--- src/rtl/gold_pkg.sv ---
`default_nettype none
// ============================================================================
// gold_pkg : shared constants and helpers for the GPS C/A Gold code generator
// Revision : 1.0
// ============================================================================
package gold_pkg;

    localparam int unsigned CHIP_LEN  = 1023;
    localparam logic [9:0]  LFSR_SEED = 10'h3FF;

    // Bit n-1 of a mask selects LFSR stage n (stage 1 = bit 0, stage 10 = bit 9).
    localparam logic [9:0]  G1_TAPS   = 10'h204;   // stages 3,10
    localparam logic [9:0]  G2_TAPS   = 10'h3A6;   // stages 2,3,6,8,9,10

    // G2 phase-select pairs, one byte per PRN: high nibble s1, low nibble s2.
    localparam logic [31:0][7:0] PRN_TABLE = {
        8'h49, 8'h38, 8'h27, 8'h16, 8'h8A, 8'h79, 8'h68, 8'h57, 8'h46,
        8'h13, 8'h69, 8'h58, 8'h47, 8'h36, 8'h25, 8'h14,
        8'h9A, 8'h89, 8'h78, 8'h67, 8'h56, 8'h34, 8'h23, 8'h3A,
        8'h29, 8'h18, 8'h2A, 8'h19, 8'h59, 8'h48, 8'h37, 8'h26
    };

    function automatic logic prn_valid(input logic [5:0] prn);
        return (prn >= 6'd1) && (prn <= 6'd32);
    endfunction

    function automatic logic [7:0] prn_taps(input logic [5:0] prn);
        logic [4:0] idx;
        idx = 5'(prn - 6'd1);
        return PRN_TABLE[idx];
    endfunction

    function automatic logic [9:0] lfsr_step(input logic [9:0] s, input logic [9:0] taps);
        return {s[8:0], ^(s & taps)};
    endfunction

    function automatic logic gold_bit(input logic [9:0] g1, input logic [9:0] g2,
                                      input logic [7:0] sel);
        logic [3:0] t1;
        logic [3:0] t2;
        t1 = sel[7:4] - 4'd1;
        t2 = sel[3:0] - 4'd1;
        return g1[9] ^ g2[t1] ^ g2[t2];
    endfunction

endpackage
`default_nettype wire

--- src/rtl/gold_chip_nco.sv ---
`default_nettype none
// ============================================================================
// gold_chip_nco : 32-bit phase accumulator; tick is the carry out while enabled
// Revision      : 1.0
// ============================================================================
module gold_chip_nco #(
    parameter logic [31:0] CHIP_FCW = 32'd3521873
) (
    input  logic sys_clk,
    input  logic reset_n,
    input  logic en,
    output logic tick
);

    logic [31:0] r_acc;
    logic [32:0] w_sum;

    assign w_sum = {1'b0, r_acc} + {1'b0, CHIP_FCW};
    assign tick  = en & w_sum[32];

    always_ff @(posedge sys_clk or negedge reset_n) begin
        if (!reset_n) begin
            r_acc <= '0;
        end else if (en) begin
            r_acc <= w_sum[31:0];
        end
    end

endmodule
`default_nettype wire

--- src/rtl/gold_code_gen.sv ---
`default_nettype none
// ============================================================================
// gold_code_gen : GPS C/A Gold code chip generator paced by a chip-rate NCO.
//                 Define GOLD_DYN_PRN_EN to add prn_sel (applied at code wrap).
// Revision      : 1.0
// ============================================================================
module gold_code_gen #(
    parameter int          PRN      = 1,
    parameter logic [31:0] CHIP_FCW = 32'd3521873
) (
    input  logic       sys_clk,
    input  logic       reset_n,
    input  logic       en,
`ifdef GOLD_DYN_PRN_EN
    input  logic [5:0] prn_sel,
`endif
    output logic       chip,
    output logic       chip_stb,
    output logic       epoch,
    output logic [9:0] chip_idx
);

    import gold_pkg::*;

    logic       w_tick;
    logic       w_wrap;
    logic       w_gold;
    logic [5:0] w_next_prn;
    logic [9:0] r_g1;
    logic [9:0] r_g2;
    logic [9:0] r_idx;
    logic [5:0] r_prn;

    gold_chip_nco #(
        .CHIP_FCW (CHIP_FCW)
    ) u_nco (
        .sys_clk (sys_clk),
        .reset_n (reset_n),
        .en      (en),
        .tick    (w_tick)
    );

    assign w_wrap = (r_idx == 10'(CHIP_LEN - 1));
    assign w_gold = gold_bit(r_g1, r_g2, prn_taps(r_prn));

`ifdef GOLD_DYN_PRN_EN
    assign w_next_prn = prn_valid(prn_sel) ? prn_sel : r_prn;
`else
    assign w_next_prn = r_prn;
`endif

    // The chip presented on a strobe is the one computed from the LFSR state
    // before this tick's shift, so index and chip stay aligned.
    always_ff @(posedge sys_clk or negedge reset_n) begin
        if (!reset_n) begin
            r_g1     <= LFSR_SEED;
            r_g2     <= LFSR_SEED;
            r_idx    <= '0;
            r_prn    <= 6'(PRN);
            chip     <= 1'b0;
            chip_idx <= '0;
            chip_stb <= 1'b0;
            epoch    <= 1'b0;
        end else begin
            chip_stb <= w_tick;
            epoch    <= w_tick & (r_idx == '0);
            if (w_tick) begin
                chip     <= w_gold;
                chip_idx <= r_idx;
                if (w_wrap) begin
                    r_idx <= '0;
                    r_g1  <= LFSR_SEED;
                    r_g2  <= LFSR_SEED;
                    r_prn <= w_next_prn;
                end else begin
                    r_idx <= r_idx + 10'd1;
                    r_g1  <= lfsr_step(r_g1, G1_TAPS);
                    r_g2  <= lfsr_step(r_g2, G2_TAPS);
                end
            end
        end
    end

endmodule
`default_nettype wire

--- config.mk ---
export PLATFORM = asap7
export DESIGN_NAME = gold_code_gen
export DESIGN_NICKNAME = d
export VERILOG_FILES = /design/src/rtl/gold_pkg.sv /design/src/rtl/gold_chip_nco.sv /design/src/rtl/gold_code_gen.sv
export SDC_FILE = /design/constraint.sdc
export NUM_CORES = 1
export LEC_CHECK = 0
export BUFFER_PORTS_ARGS = -buffer_cell BUFx2_ASAP7_75t_R
export CAP_MARGIN = 20
export CORE_MARGIN = 1
export CORE_UTILIZATION = 39
export CORNER = TC
export DETAILED_ROUTE_END_ITERATION = 16
export HOLD_SLACK_MARGIN = 2.0
export PLACE_DENSITY = 0.65
export SYNTH_ARGS = -nofsm -noshare
export SYNTH_HDL_FRONTEND = slang
export SYNTH_SLANG_ARGS = --single-unit
--- constraint.sdc ---
# times in ps, capacitances in fF
create_clock -name sys_clk -period 360 [get_ports sys_clk]
set_clock_uncertainty 5 [all_clocks]
set_input_delay 54 -clock sys_clk [delete_from_list [all_inputs] [get_ports sys_clk]]
set_output_delay 54 -clock sys_clk [all_outputs]
set_load 5 [all_outputs]
* After elaboration in Yosys (flattened, before gate mapping)
Index checks and enable logic that the tools add are counted.
** Storage, ports and cells
- Word-level logic and storage cells :: 21
- Register bits :: 75
** Operators by class
- $add $sub $neg :: 2
- Multiplexer cells :: 3
- Eq/ne operators :: 1
- Bitwise logic cells :: 4
- Reduce and logical (&&, ||, !) cells :: 3
** Operator list (count)
- adder 32 x 22 -> 33 bit, second input constant :: 1
- two-way mux 10 bit :: 3
- XOR reduction 10 bit :: 2
- adder 10 x 1 -> 10 bit, second input constant :: 1
- == test 10 bit, second input constant :: 1
- zero test 10 bit :: 1
- AND 1 bit :: 2
- bitwise XOR 1 bit :: 2

* Depth between registers and ports, before layout
Gate-level depths: netlist (run 1).
- Depth after elaboration :: 3
- Gate-level depth with buffers :: 8
- Gate-level depth less buffers :: 6

* Cells and area by module
From an unflattened synthesis (run 1), not the netlist that was laid out.
** Second synthesis, totals
- Cells, all modules :: 342
- Area total of the unflattened synthesis :: 55.652 um^2
** Modules (own cells, without submodules)
- gold_code_gen :: area an instance 27.935 um^2, instances 1, cells each 157, seq. area each 16.300 um^2
- gold_chip_nco :: area an instance 27.717 um^2, instances 1, cells each 185, seq. area each 12.131 um^2

* Worst setup path before layout (run 1)
OpenSTA, ideal clock, no wires.
- Path type :: register to register
- Start :: register u_nco.r_acc[0]
- End :: register r_idx[4]
- Required time :: 347.3 ps
- Setup slack :: 11.8 ps
- Library setup time :: 7.7 ps
- Arrival time :: 335.5 ps
- Stages on the path, launching flop included :: 8
- Clock period less this slack :: 348.2 ps
- Path buffers :: 1
- Cell sequence :: DFFASRHQNx1 > OR4x1 > AOI221x1 > AOI211x1 > OR3x1 > BUFx6f > OR5x1 > AND3x2
** Between the ends
- Cells in the longest elaborated chain, start to end :: 2
** Ends and longest elaborated chain
- start: declaration :: line gold_chip_nco.sv:15 : logic [31:0] r_acc;
- start signal: assignment :: line gold_chip_nco.sv:25 : r_acc <= w_sum[31:0];
- adder 32 x 22 -> 33 bit :: line gold_chip_nco.sv:18 : assign w_sum = {1'b0, r_acc} + {1'b0, CHIP_FCW};
- AND 1 bit :: line gold_chip_nco.sv:19 : assign tick = en & w_sum[32];
- end signal: assignment :: line gold_code_gen.sv:76 : r_idx <= r_idx + 10'd1;
- end: declaration :: line gold_code_gen.sv:31 : logic [9:0] r_idx;
No other way between the ends.
A chain may end at the register's enable or synchronous reset.

* Worst setup path after layout (run 1)
- Start :: register u_nco.r_acc[0]
- End :: register r_idx[2]
Same word-level chain as after synthesis.

==> flow_summary.yaml, run 1 <==
power_and_ir_drop:
  post-layout-total-power_mw: 0.934
  power_per_cell_area_nw_per_um2: 13900
  vdd.ir_drop.worst_v: 0.00337
  leakage_nw: 48.0
route:
  detailroute.via_count: 3538
  antenna_violating_nets_left: 0
  wirelength_m2_um: 364
  wl_m3_um: 455
  remaining_drc_errors: 0
  vias_per_cell: 6.34
  routed-wl-m4_um: 69
  drt_first_pass_iters: 3
  wirelength_routed_um: 904
  wire_per_inst_um: 1.62
  drt_iter0_drc: 119
cts:
  cts_sinks: 75
  root_buffer: "BUFx4"
  worst_setup_hold_path_clk_slew_ps: 25
  clkLatencyLatePin_ps: 64
  cts_max_path_buffers: 2
  htree_num_levels: 3
  cts_buf_count: 9
  post_cts_resized: 0
  clock_tree_from_tritoncts: "done"
  post-cts-setup-buffer-count: 0
  cts_hold_buffers: 1
synth:
  share_of_the_synthesized_area_in_compound_gates_ao_oa_aoi_oai_pct: 14.9
  synth_adder_area_share_pct: 0
  syn_inst: 353
  netlist_area_um2: 57.1
  syn_area_per_cell_um2: 0.162
  yosys_register_bits: 75
  synth_cell_types: 30
  synth_comb_area_leader: "simple AND/OR/NAND/NOR gates"
  fraction_of_synthesized_cell_area_in_xor_and_xnor_cells_pct: 11.5
  yosysSeqAreaShare_pct: 49.8
  yosysWarningCount: 1
  post_synth_and_or_nand_nor_area_fraction_pct: 19.3
  postSynth.asyncResetShare_pct: 100
  postSynth.topFlopCell: "DFFASRHQNx1"
timing:
  slew_headroom_pct: 58.1
  report.final.hold_viol_count: 0
  final_period_minus_worst_setup_slack_ps: 351
  whs_ps: 20.2
  period_share_pct: 97.4
  tightest_slew_ps: 134
  setup-tns-final_ps: 0
  setup_viol: 0
  grt_setup_unrepaired: "no"
  postLayoutSetupSlackWorst_ps: 9.37
  final_max_slew_viol_count: 0
  fmaxAchievable_ghz: 2.85
finish:
  drive_gt1_share_pct: 33.6
  sequential_cell_area_um2: 28.4
  layout.nets: 469
  num_antenna_cells: 0
  areaGrowthSynthToFinish_pct: 17.6
  multi_input_area_um2: 26.1
  layout.cells.most_common_list: "DFFASRHQNx1 (75), TIEHIx1 (75), AND3x1 (32)"
  filler_cell_count: 701
global_routing:
  pin_count_of_the_biggest_net_entering_global_routing: 33
  remaining_global_route_overflow: 0
  first_global_vias: 3318
  first_pass_grt_wire_length_um: 1530
  grt_usage_pct: 5.95
floorplanning:
  row_count: 44
  core_area_um2: 143
  die_area_um2: 199
  die_h_um: 14.1
  num_io_pins: 16
  floorplan.initialDensity_pct: 39.9
  dieWidth_um: 14.1
worst_setup_path:
  crit_fanout: 6
  regToRegStartpoint: "u_nco.r_acc[0]$_DFFE_PN0P_"
  setup.worst_path.start_class: "flip-flop"
  critPathArrivalTime_ps: 391
  criticalPathCategory: "flip-flop to flip-flop"
  critical_path.startpoint: "u_nco.r_acc[0]$_DFFE_PN0P_"
  critPathCaptureType: "flip-flop"
  timing.critical_path.required_ps: 401
hold_path:
  hp-class: "input pin to asynchronous set/reset pin"
outcome:
  status: "finished clean"
placement:
  dp_slack_ps: 14.2
  place_hpwl_um: 634
  port_buffers: 15
  gpl.final_weighted_congestion: 0.509
run:
  max_cap_viols: 0
per-stage QoR:
step,utilization (%),area [um2],instances
2_1_floorplan,-,60.3,427
3_3_place_gp,45.7,65.3,542
3_5_place_dp,45.7,65.3,542
4_1_cts,46.9,67.2,558
5_1_grt,46.9,67.2,558
6_report,46.9,67.2,558
state kept, by name (all words and copies together), names as in the netlist:
| register | flops |
|---|---|
| r_idx | 10 |
| u_nco.r_acc | 32 |
| chip_stb | 1 |
| epoch | 1 |
| chip | 1 |
| r_g1 | 10 |
| chip_idx | 10 |
| r_g2 | 10 |
where the power goes:
| part | leakage [nW] | total (mW) | internal [mW] | switching (mW) |
|---|---|---|---|---|
| sequential | 13.5 | 0.379 | 0.314 | 0.0652 |
| combinational | 32.3 | 0.388 | 0.218 | 0.170 |
| clock | 2.18 | 0.167 | 0.0808 | 0.0857 |
routing by layer:
| layer | part of all wire (%) | global-route usage [%] | vias to the layer above |
|---|---|---|---|
| M7 | 0 | 0 | - |
| M2 | 40 | 13.6 | 2039 |
| M6 | 0 | 0 | 0 |
| M4 | 7.6 | 2.02 | 16 |
| M3 | 50 | 11.7 | 123 |
| M5 | 1.5 | 1.69 | 0 |
| M1 | - | - | 1360 |
final timing paths:
| kind | end | slack (ps) | depth (start not counted) |
|---|---|---|---|
| max | r_idx[2]$_DFFE_PN0P_ | 9 | 7 |
| min | chip$_DFFE_PN0P_ | 20 | 2 |
| max reg2reg | r_idx[2]$_DFFE_PN0P_ | 9 | 7 |
| min reg2reg | r_g1[5]$_DFFE_PN1P_ | 51 | 1 |
| max in group asynchronous | u_nco.r_acc[20]$_DFFE_PN0P_ | 218 | 3 |
| min in group sys_clk | u_nco.r_acc[0]$_DFFE_PN0P_ | 43 | 3 |
synth_stat cells (8+ instances only):
| master | count | share of area (%) |
|---|---|---|
| AND2x2 | 18 | 2.8 |
| AND3x1 | 32 | 4.9 |
| AND4x1 | 8 | 1.4 |
| AO21x1 | 11 | 1.7 |
| AOI21x1 | 24 | 4.9 |
| BUFx2 | 13 | 1.7 |
| DFFASRHQNx1 | 75 | 50 |
| INVx1 | 27 | 2.1 |
| NAND2x1 | 11 | 1.7 |
| OA21x2 | 21 | 3.8 |
| OR2x2 | 11 | 1.7 |
| OR3x1 | 13 | 2.0 |
| OR4x1 | 8 | 1.4 |
| XNOR2x2 | 27 | 7.6 |
| XOR2x2 | 14 | 3.9 |
cell families (layout without fill, tap and decap cells):
kind of cell	count (synthesis)	after routing
AO/OA/AOI/OAI	74	74
XOR/XNOR	41	41
buffers and inverters	44	87
flip-flops	75	75
other	1	75
AND/OR/NAND/NOR	118	118
layout make-up:
| class | count | share of cell area [%] |
|---|---|---|
| clock inverter | 3 | 0.347 |
| timing repair buffer | 45 | 5.78 |
| multi-input combinational | 233 | 38.8 |
| inverter | 27 | 1.76 |
| sequential | 75 | 42.3 |
| tap | 88 | 3.82 |
| clock buffer | 12 | 2.24 |
| tie | 75 | 4.88 |
worst max-delay path, cell delays in order (launching register included):
cell         delay (ps)
DFFASRHQNx1          76
OR4x1                47
AOI221x1             36
AOI211x1             31
BUFx3                30
OR5x1                51
XOR2x2               37
AND2x2               19
No activity file was read; power rests on OpenSTA's default activity.
==> run 2: changes to the inputs <==
--- a/config.mk
+++ b/config.mk
@@ -8,11 +8,11 @@
 export BUFFER_PORTS_ARGS = -buffer_cell BUFx2_ASAP7_75t_R
 export CAP_MARGIN = 20
 export CORE_MARGIN = 1
-export CORE_UTILIZATION = 39
+export CORE_UTILIZATION = 50
 export CORNER = TC
 export DETAILED_ROUTE_END_ITERATION = 16
 export HOLD_SLACK_MARGIN = 2.0
-export PLACE_DENSITY = 0.65
+export PLACE_DENSITY = 0.77
 export SYNTH_ARGS = -nofsm -noshare
 export SYNTH_HDL_FRONTEND = slang
 export SYNTH_SLANG_ARGS = --single-unit
==> run 2 against run 1 <==
Net effect: combinational power is essentially flat; worst hold slack lost 6.3 ps; sequential share of layout area is 0.41 points higher; flip-flop and latch count unchanged; clock power about the same.
==> flow_summary.yaml, run 2 (synthesized netlist as in run 1, its figures left out) <==
cts:
  htree_num_levels: 3
  cts_max_path_buffers: 2
  worst_setup_hold_path_clk_slew_ps: 25
  cts_buf_count: 9
  root_buffer: "BUFx4"
  post_cts_resized: 0
  post-cts-setup-buffer-count: 0
  cts_sinks: 75
  cts_hold_buffers: 0
  clkLatencyLatePin_ps: 63
  clock_tree_from_tritoncts: "done"
timing:
  slew_headroom_pct: 39.4
  period_share_pct: 96.4
  final_max_slew_viol_count: 0
  setup_viol: 0
  grt_setup_unrepaired: "no"
  fmaxAchievable_ghz: 2.88
  tightest_slew_ps: 194
  final_period_minus_worst_setup_slack_ps: 347
  report.final.hold_viol_count: 0
  setup-tns-final_ps: 0
worst_setup_path:
  critPathMaxStageDelay_ps: 68
  regToRegStartpoint: "u_nco.r_acc[10]$_DFFE_PN0P_"
  critPathArrivalTime_ps: 389
  worst-r2r-cell-count: 7
  timing.critical_path.required_ps: 402
  worstReg2RegEnd: "r_idx[2]$_DFFE_PN0P_"
  timing.reg2reg.setup_slack_ps: 13
  criticalPathCategory: "flip-flop to flip-flop"
  critPathCaptureType: "flip-flop"
  setup.worst_path.start_class: "flip-flop"
  crit_slowest_cell: "DFFASRHQNx1"
  crit_fanout: 6
  worstPathCellList: "AND4x1 > AND5x2 > AOI211x1 > BUFx3 > OR5x1 > XOR2x2 > AND2x2"
finish:
  layout.nets: 465
  largest_reg_flops: 32
  layout.cells.most_common_list: "DFFASRHQNx1 (75), TIEHIx1 (75), AND3x1 (32)"
  design_area_um2: 66.5
  register_with_the_most_flip_flops: "u_nco.r_acc"
  num_antenna_cells: 0
  drive_gt1_share_pct: 33.2
  sequential_cell_area_um2: 28.4
  filler_cell_count: 571
  multi_input_area_um2: 26.1
  areaGrowthSynthToFinish_pct: 16.5
placement:
  gpl.final_weighted_congestion: 0.533
  place_hpwl_um: 610
  port_buffers: 15
  placed_cell_area_um2: 64.7
floorplanning:
  die_area_um2: 161
  row_count: 39
  floorplan.initialDensity_pct: 51.0
  die_h_um: 12.7
  dieWidth_um: 12.7
  num_io_pins: 16
  core_area_um2: 112
global_routing:
  grt_usage_pct: 6.83
  remaining_global_route_overflow: 0
  pin_count_of_the_biggest_net_entering_global_routing: 37
  first_pass_grt_wire_length_um: 1480
  first_global_vias: 3371
route:
  drt_iter0_drc: 73
  wire_per_inst_um: 1.54
  remaining_drc_errors: 0
  wirelength_routed_um: 842
  topRoutingLayerUsed: "M5"
  wl_m3_um: 440
  wirelength_m2_um: 319
  vias_per_cell: 6.49
  routed-wl-m4_um: 66
  detailroute.via_count: 3539
  antenna_violating_nets_left: 0
  drt_first_pass_iters: 3
power_and_ir_drop:
  vdd.ir_drop.worst_v: 0.00763
  power_per_cell_area_nw_per_um2: 14000
  post-layout-total-power_mw: 0.931
  leakage_nw: 47.1
outcome:
  status: "finished clean"
hold_path:
  hp-class: "input pin to asynchronous set/reset pin"
run:
  max_cap_viols: 0
run 2: cell count changes in the layout (fill, tap and decap cells not counted):
| cell | previous run | this run |
|---|---|---|
| BUFx3 | 26 | 24 |
| INVx5 | 0 | 1 |
| BUFx8 | 1 | 0 |
| INVx3 | 2 | 1 |
| BUFx6f | 3 | 2 |
| INVx6 | 0 | 1 |
run 2: power breakdown:
group | internal, mW | switching, mW
Combinational | 0.216 | 0.168
Sequential | 0.314 | 0.0665
Clock | 0.0769 | 0.0890
Total | 0.607 | 0.324
run 2: final cells by class:
cell class                 instances  share of cell area, %
clock inverter                     4                  0.570
tie                               75                   4.93
sequential                        75                   42.7
tap                               78                   3.42
inverter                          27                   1.78
timing repair buffer              41                   5.24
multi-input combinational        233                   39.2
clock buffer                      12                   2.10
run 2: worst max-delay path by stage:
stage                                      startpoint                    to  slack (ps)  depth (start not counted)
after CTS                 u_nco.r_acc[10]$_DFFE_PN0P_  r_idx[2]$_DFFE_PN0P_          13                          7
after global placement     u_nco.r_acc[2]$_DFFE_PN0P_  r_idx[2]$_DFFE_PN0P_          24                          7
after floorplan            u_nco.r_acc[0]$_DFFE_PN0P_  r_idx[4]$_DFFE_PN0P_          12                          7
after global routing      u_nco.r_acc[10]$_DFFE_PN0P_  r_idx[2]$_DFFE_PN0P_           3                          7
final                     u_nco.r_acc[10]$_DFFE_PN0P_  r_idx[2]$_DFFE_PN0P_          13                          7
after detailed placement  u_nco.r_acc[10]$_DFFE_PN0P_  r_idx[2]$_DFFE_PN0P_          18                          7
run 2: metal layers:
| layer | vias to the layer above | global-route usage [%] |
|---|---|---|
| M7 | - | 0 |
| M6 | 0 | 0 |
| M5 | 0 | 2.15 |
| M4 | 16 | 1.87 |
| M3 | 171 | 14.0 |
| M2 | 1999 | 15.4 |
| M1 | 1353 | - |
run 2: stage by stage:
step                cells  utilization, %  setup slack (ps)  hold WS (ps)
floorplan             427               -              11.8          22.3
global placement      529            57.8              24.3          51.2
detailed placement    529            57.8              17.6          52.1
CTS                   545            59.4              13.0          13.1
global route          545            59.4              3.50          11.6
finish                545            59.4              12.8          13.9
run 2: worst max-delay path: cells and delay by family, from the launching register on:
| kind | cells | cell delay, ps |
|---|---|---|
| flip-flops | 1 | 68 |
| XOR/XNOR | 1 | 38 |
| AO/OA/AOI/OAI | 1 | 26 |
| buffers and inverters | 1 | 30 |
| AND/OR/NAND/NOR | 4 | 164 |
==> run 3: changes to the inputs <==
--- a/config.mk
+++ b/config.mk
@@ -5,14 +5,14 @@
 export SDC_FILE = /design/constraint.sdc
 export NUM_CORES = 1
 export LEC_CHECK = 0
-export BUFFER_PORTS_ARGS = -buffer_cell BUFx2_ASAP7_75t_R
 export CAP_MARGIN = 20
 export CORE_MARGIN = 1
-export CORE_UTILIZATION = 50
+export CORE_UTILIZATION = 55
 export CORNER = TC
 export DETAILED_ROUTE_END_ITERATION = 16
+export DONT_BUFFER_PORTS = 1
 export HOLD_SLACK_MARGIN = 2.0
-export PLACE_DENSITY = 0.77
+export PLACE_DENSITY = 0.82
 export SYNTH_ARGS = -nofsm -noshare
 export SYNTH_HDL_FRONTEND = slang
 export SYNTH_SLANG_ARGS = --single-unit
==> run 3 against run 2 <==
Net effect: critical path depth unchanged; cell count decreased by 3.3%; clock power decreased by 12%; first-iteration DRC count increased by 93%; die area decreased by 7.7%; sequential power about the same; critical path type unchanged; largest power group is now sequential cells.
==> flow_summary.yaml, run 3 (synthesized netlist as in run 1, its figures left out) <==
cts:
  htree_num_levels: 3
  worst_setup_hold_path_clk_slew_ps: 36
  cts_max_path_buffers: 2
  clkLatencyLatePin_ps: 66
  cts_buf_count: 9
  cts_sinks: 75
  cts_hold_buffers: 4
  clock_tree_from_tritoncts: "done"
  post-cts-setup-buffer-count: 0
  root_buffer: "BUFx2"
timing:
  fmaxAchievable_ghz: 2.88
  final_period_minus_worst_setup_slack_ps: 347
  setup_viol: 0
  setup-tns-final_ps: 0
  postLayoutSetupSlackWorst_ps: 12.8
  report.final.hold_viol_count: 0
  grt_setup_unrepaired: "no"
  final_max_slew_viol_count: 0
  tightest_slew_ps: 125
  whs_ps: 5.89
  slew_headroom_pct: 60.9
  period_share_pct: 96.4
worst_setup_path:
  critical_path.startpoint: "u_nco.r_acc[1]$_DFFE_PN0P_"
  timing.critical_path.required_ps: 403
  crit_fanout: 6
  worstReg2RegEnd: "r_idx[2]$_DFFE_PN0P_"
  worst-r2r-cell-count: 7
  setup.worst_path.end: "r_idx[2]$_DFFE_PN0P_"
  critPathMaxStageDelay_ps: 75
  cp_top_family: "simple AND/OR/NAND/NOR gates"
  criticalPathCategory: "flip-flop to flip-flop"
  worstPathCellList: "OR4x1 > AOI221x1 > AOI211x1 > BUFx3 > OR5x1 > XOR2x2 > AND2x2"
  crit_cells: 7
  worst-path-buf-inv: 1
  regToRegStartpoint: "u_nco.r_acc[1]$_DFFE_PN0P_"
  crit_slowest_cell: "DFFASRHQNx1"
  critPathCaptureType: "flip-flop"
  critPathArrivalTime_ps: 391
  setup.worst_path.start_class: "flip-flop"
  timing.reg2reg.setup_slack_ps: 13
placement:
  dp_slack_ps: 20.5
  port_buffers: 0
  placed_cell_area_um2: 63.2
  place_hpwl_um: 587
  gpl.final_weighted_congestion: 0.531
route:
  antenna_violating_nets_left: 0
  wl_m3_um: 441
  wirelength_routed_um: 856
  drt_iter0_drc: 141
  routed-wl-m4_um: 82
  remaining_drc_errors: 0
  wirelength_m2_um: 310
  wire_per_inst_um: 1.62
  drt_first_pass_iters: 4
  vias_per_cell: 6.62
  detailroute.via_count: 3489
global_routing:
  grt_usage_pct: 7.48
  first_pass_grt_wire_length_um: 1480
  pin_count_of_the_biggest_net_entering_global_routing: 76
  remaining_global_route_overflow: 0
  first_global_vias: 3245
floorplanning:
  row_count: 37
  num_io_pins: 16
  dieWidth_um: 12.2
  floorplan.initialDensity_pct: 56.3
  die_area_um2: 149
  die_h_um: 12.2
  core_area_um2: 101
finish:
  areaGrowthSynthToFinish_pct: 14.1
  drive_gt1_share_pct: 31.1
  num_antenna_cells: 0
  layout.nets: 451
  design_area_um2: 65.2
  layout.cells.most_common_list: "DFFASRHQNx1 (75), TIEHIx1 (75), AND3x1 (32)"
  largest_reg_flops: 32
  register_with_the_most_flip_flops: "u_nco.r_acc"
power_and_ir_drop:
  vdd.ir_drop.worst_v: 0.00734
  power_per_cell_area_nw_per_um2: 13700
  post-layout-total-power_mw: 0.895
  leakage_nw: 45.1
outcome:
  status: "finished clean"
run:
  max_cap_viols: 0
hold_path:
  hp-class: "input pin to asynchronous set/reset pin"
-- run 3: power by group --
group	leakage (nW)	internal, mW	switching, mW
clock network	1.72	0.0614	0.0848
registers	13.5	0.313	0.0686
logic	29.9	0.205	0.163
total	45.1	0.579	0.316
-- run 3: worst min-delay path by stage --
stage / endpoint / cells past startpoint
floorplan: r_g1[0]$_DFFE_PN1P_ / 0
global route: u_nco.r_acc[29]$_DFFE_PN0P_ / 2
CTS: u_nco.r_acc[12]$_DFFE_PN0P_ / 2
finish: u_nco.r_acc[21]$_DFFE_PN0P_ / 2
global placement: u_nco.r_acc[18]$_DFFE_PN0P_ / 0
detailed placement: u_nco.r_acc[21]$_DFFE_PN0P_ / 0
-- run 3: worst reg2reg max path: stages (launching register included) --
cell and delay [ps]:
DFFASRHQNx1 75, OR4x1 55, AOI221x1 33, AOI211x1 28
BUFx3 29, OR5x1 51, XOR2x2 37, AND2x2 19
-- run 3: final cells by class --
| cell class | instances | area, um2 |
|---|---|---|
| Tap cell | 74 | 2.16 |
| Timing Repair Buffer | 27 | 2.51 |
| Inverter | 27 | 1.18 |
| Multi-Input combinational cell | 233 | 26.1 |
| Clock inverter | 3 | 0.233 |
| Fill cell | 453 | 36.3 |
| Clock buffer | 13 | 1.28 |
| Tie cell | 75 | 3.28 |
| Sequential cell | 75 | 28.4 |
-- run 3: per-stage QoR --
stage / utilization, % / std cells
after floorplan: - / 427
after global placement: 62.3 / 506
after detailed placement: 62.3 / 506
after CTS: 64.2 / 526
after global routing: 64.2 / 527
final: 64.2 / 527
-- run 3: metal layers --
metal  part of all wire [%]  global-route usage [%]
M3                       52                    15.1
M4                      9.6                    1.63
M5                      2.6                    3.07
M7                        0                       0
M6                        0                       0
M2                       36                    17.0
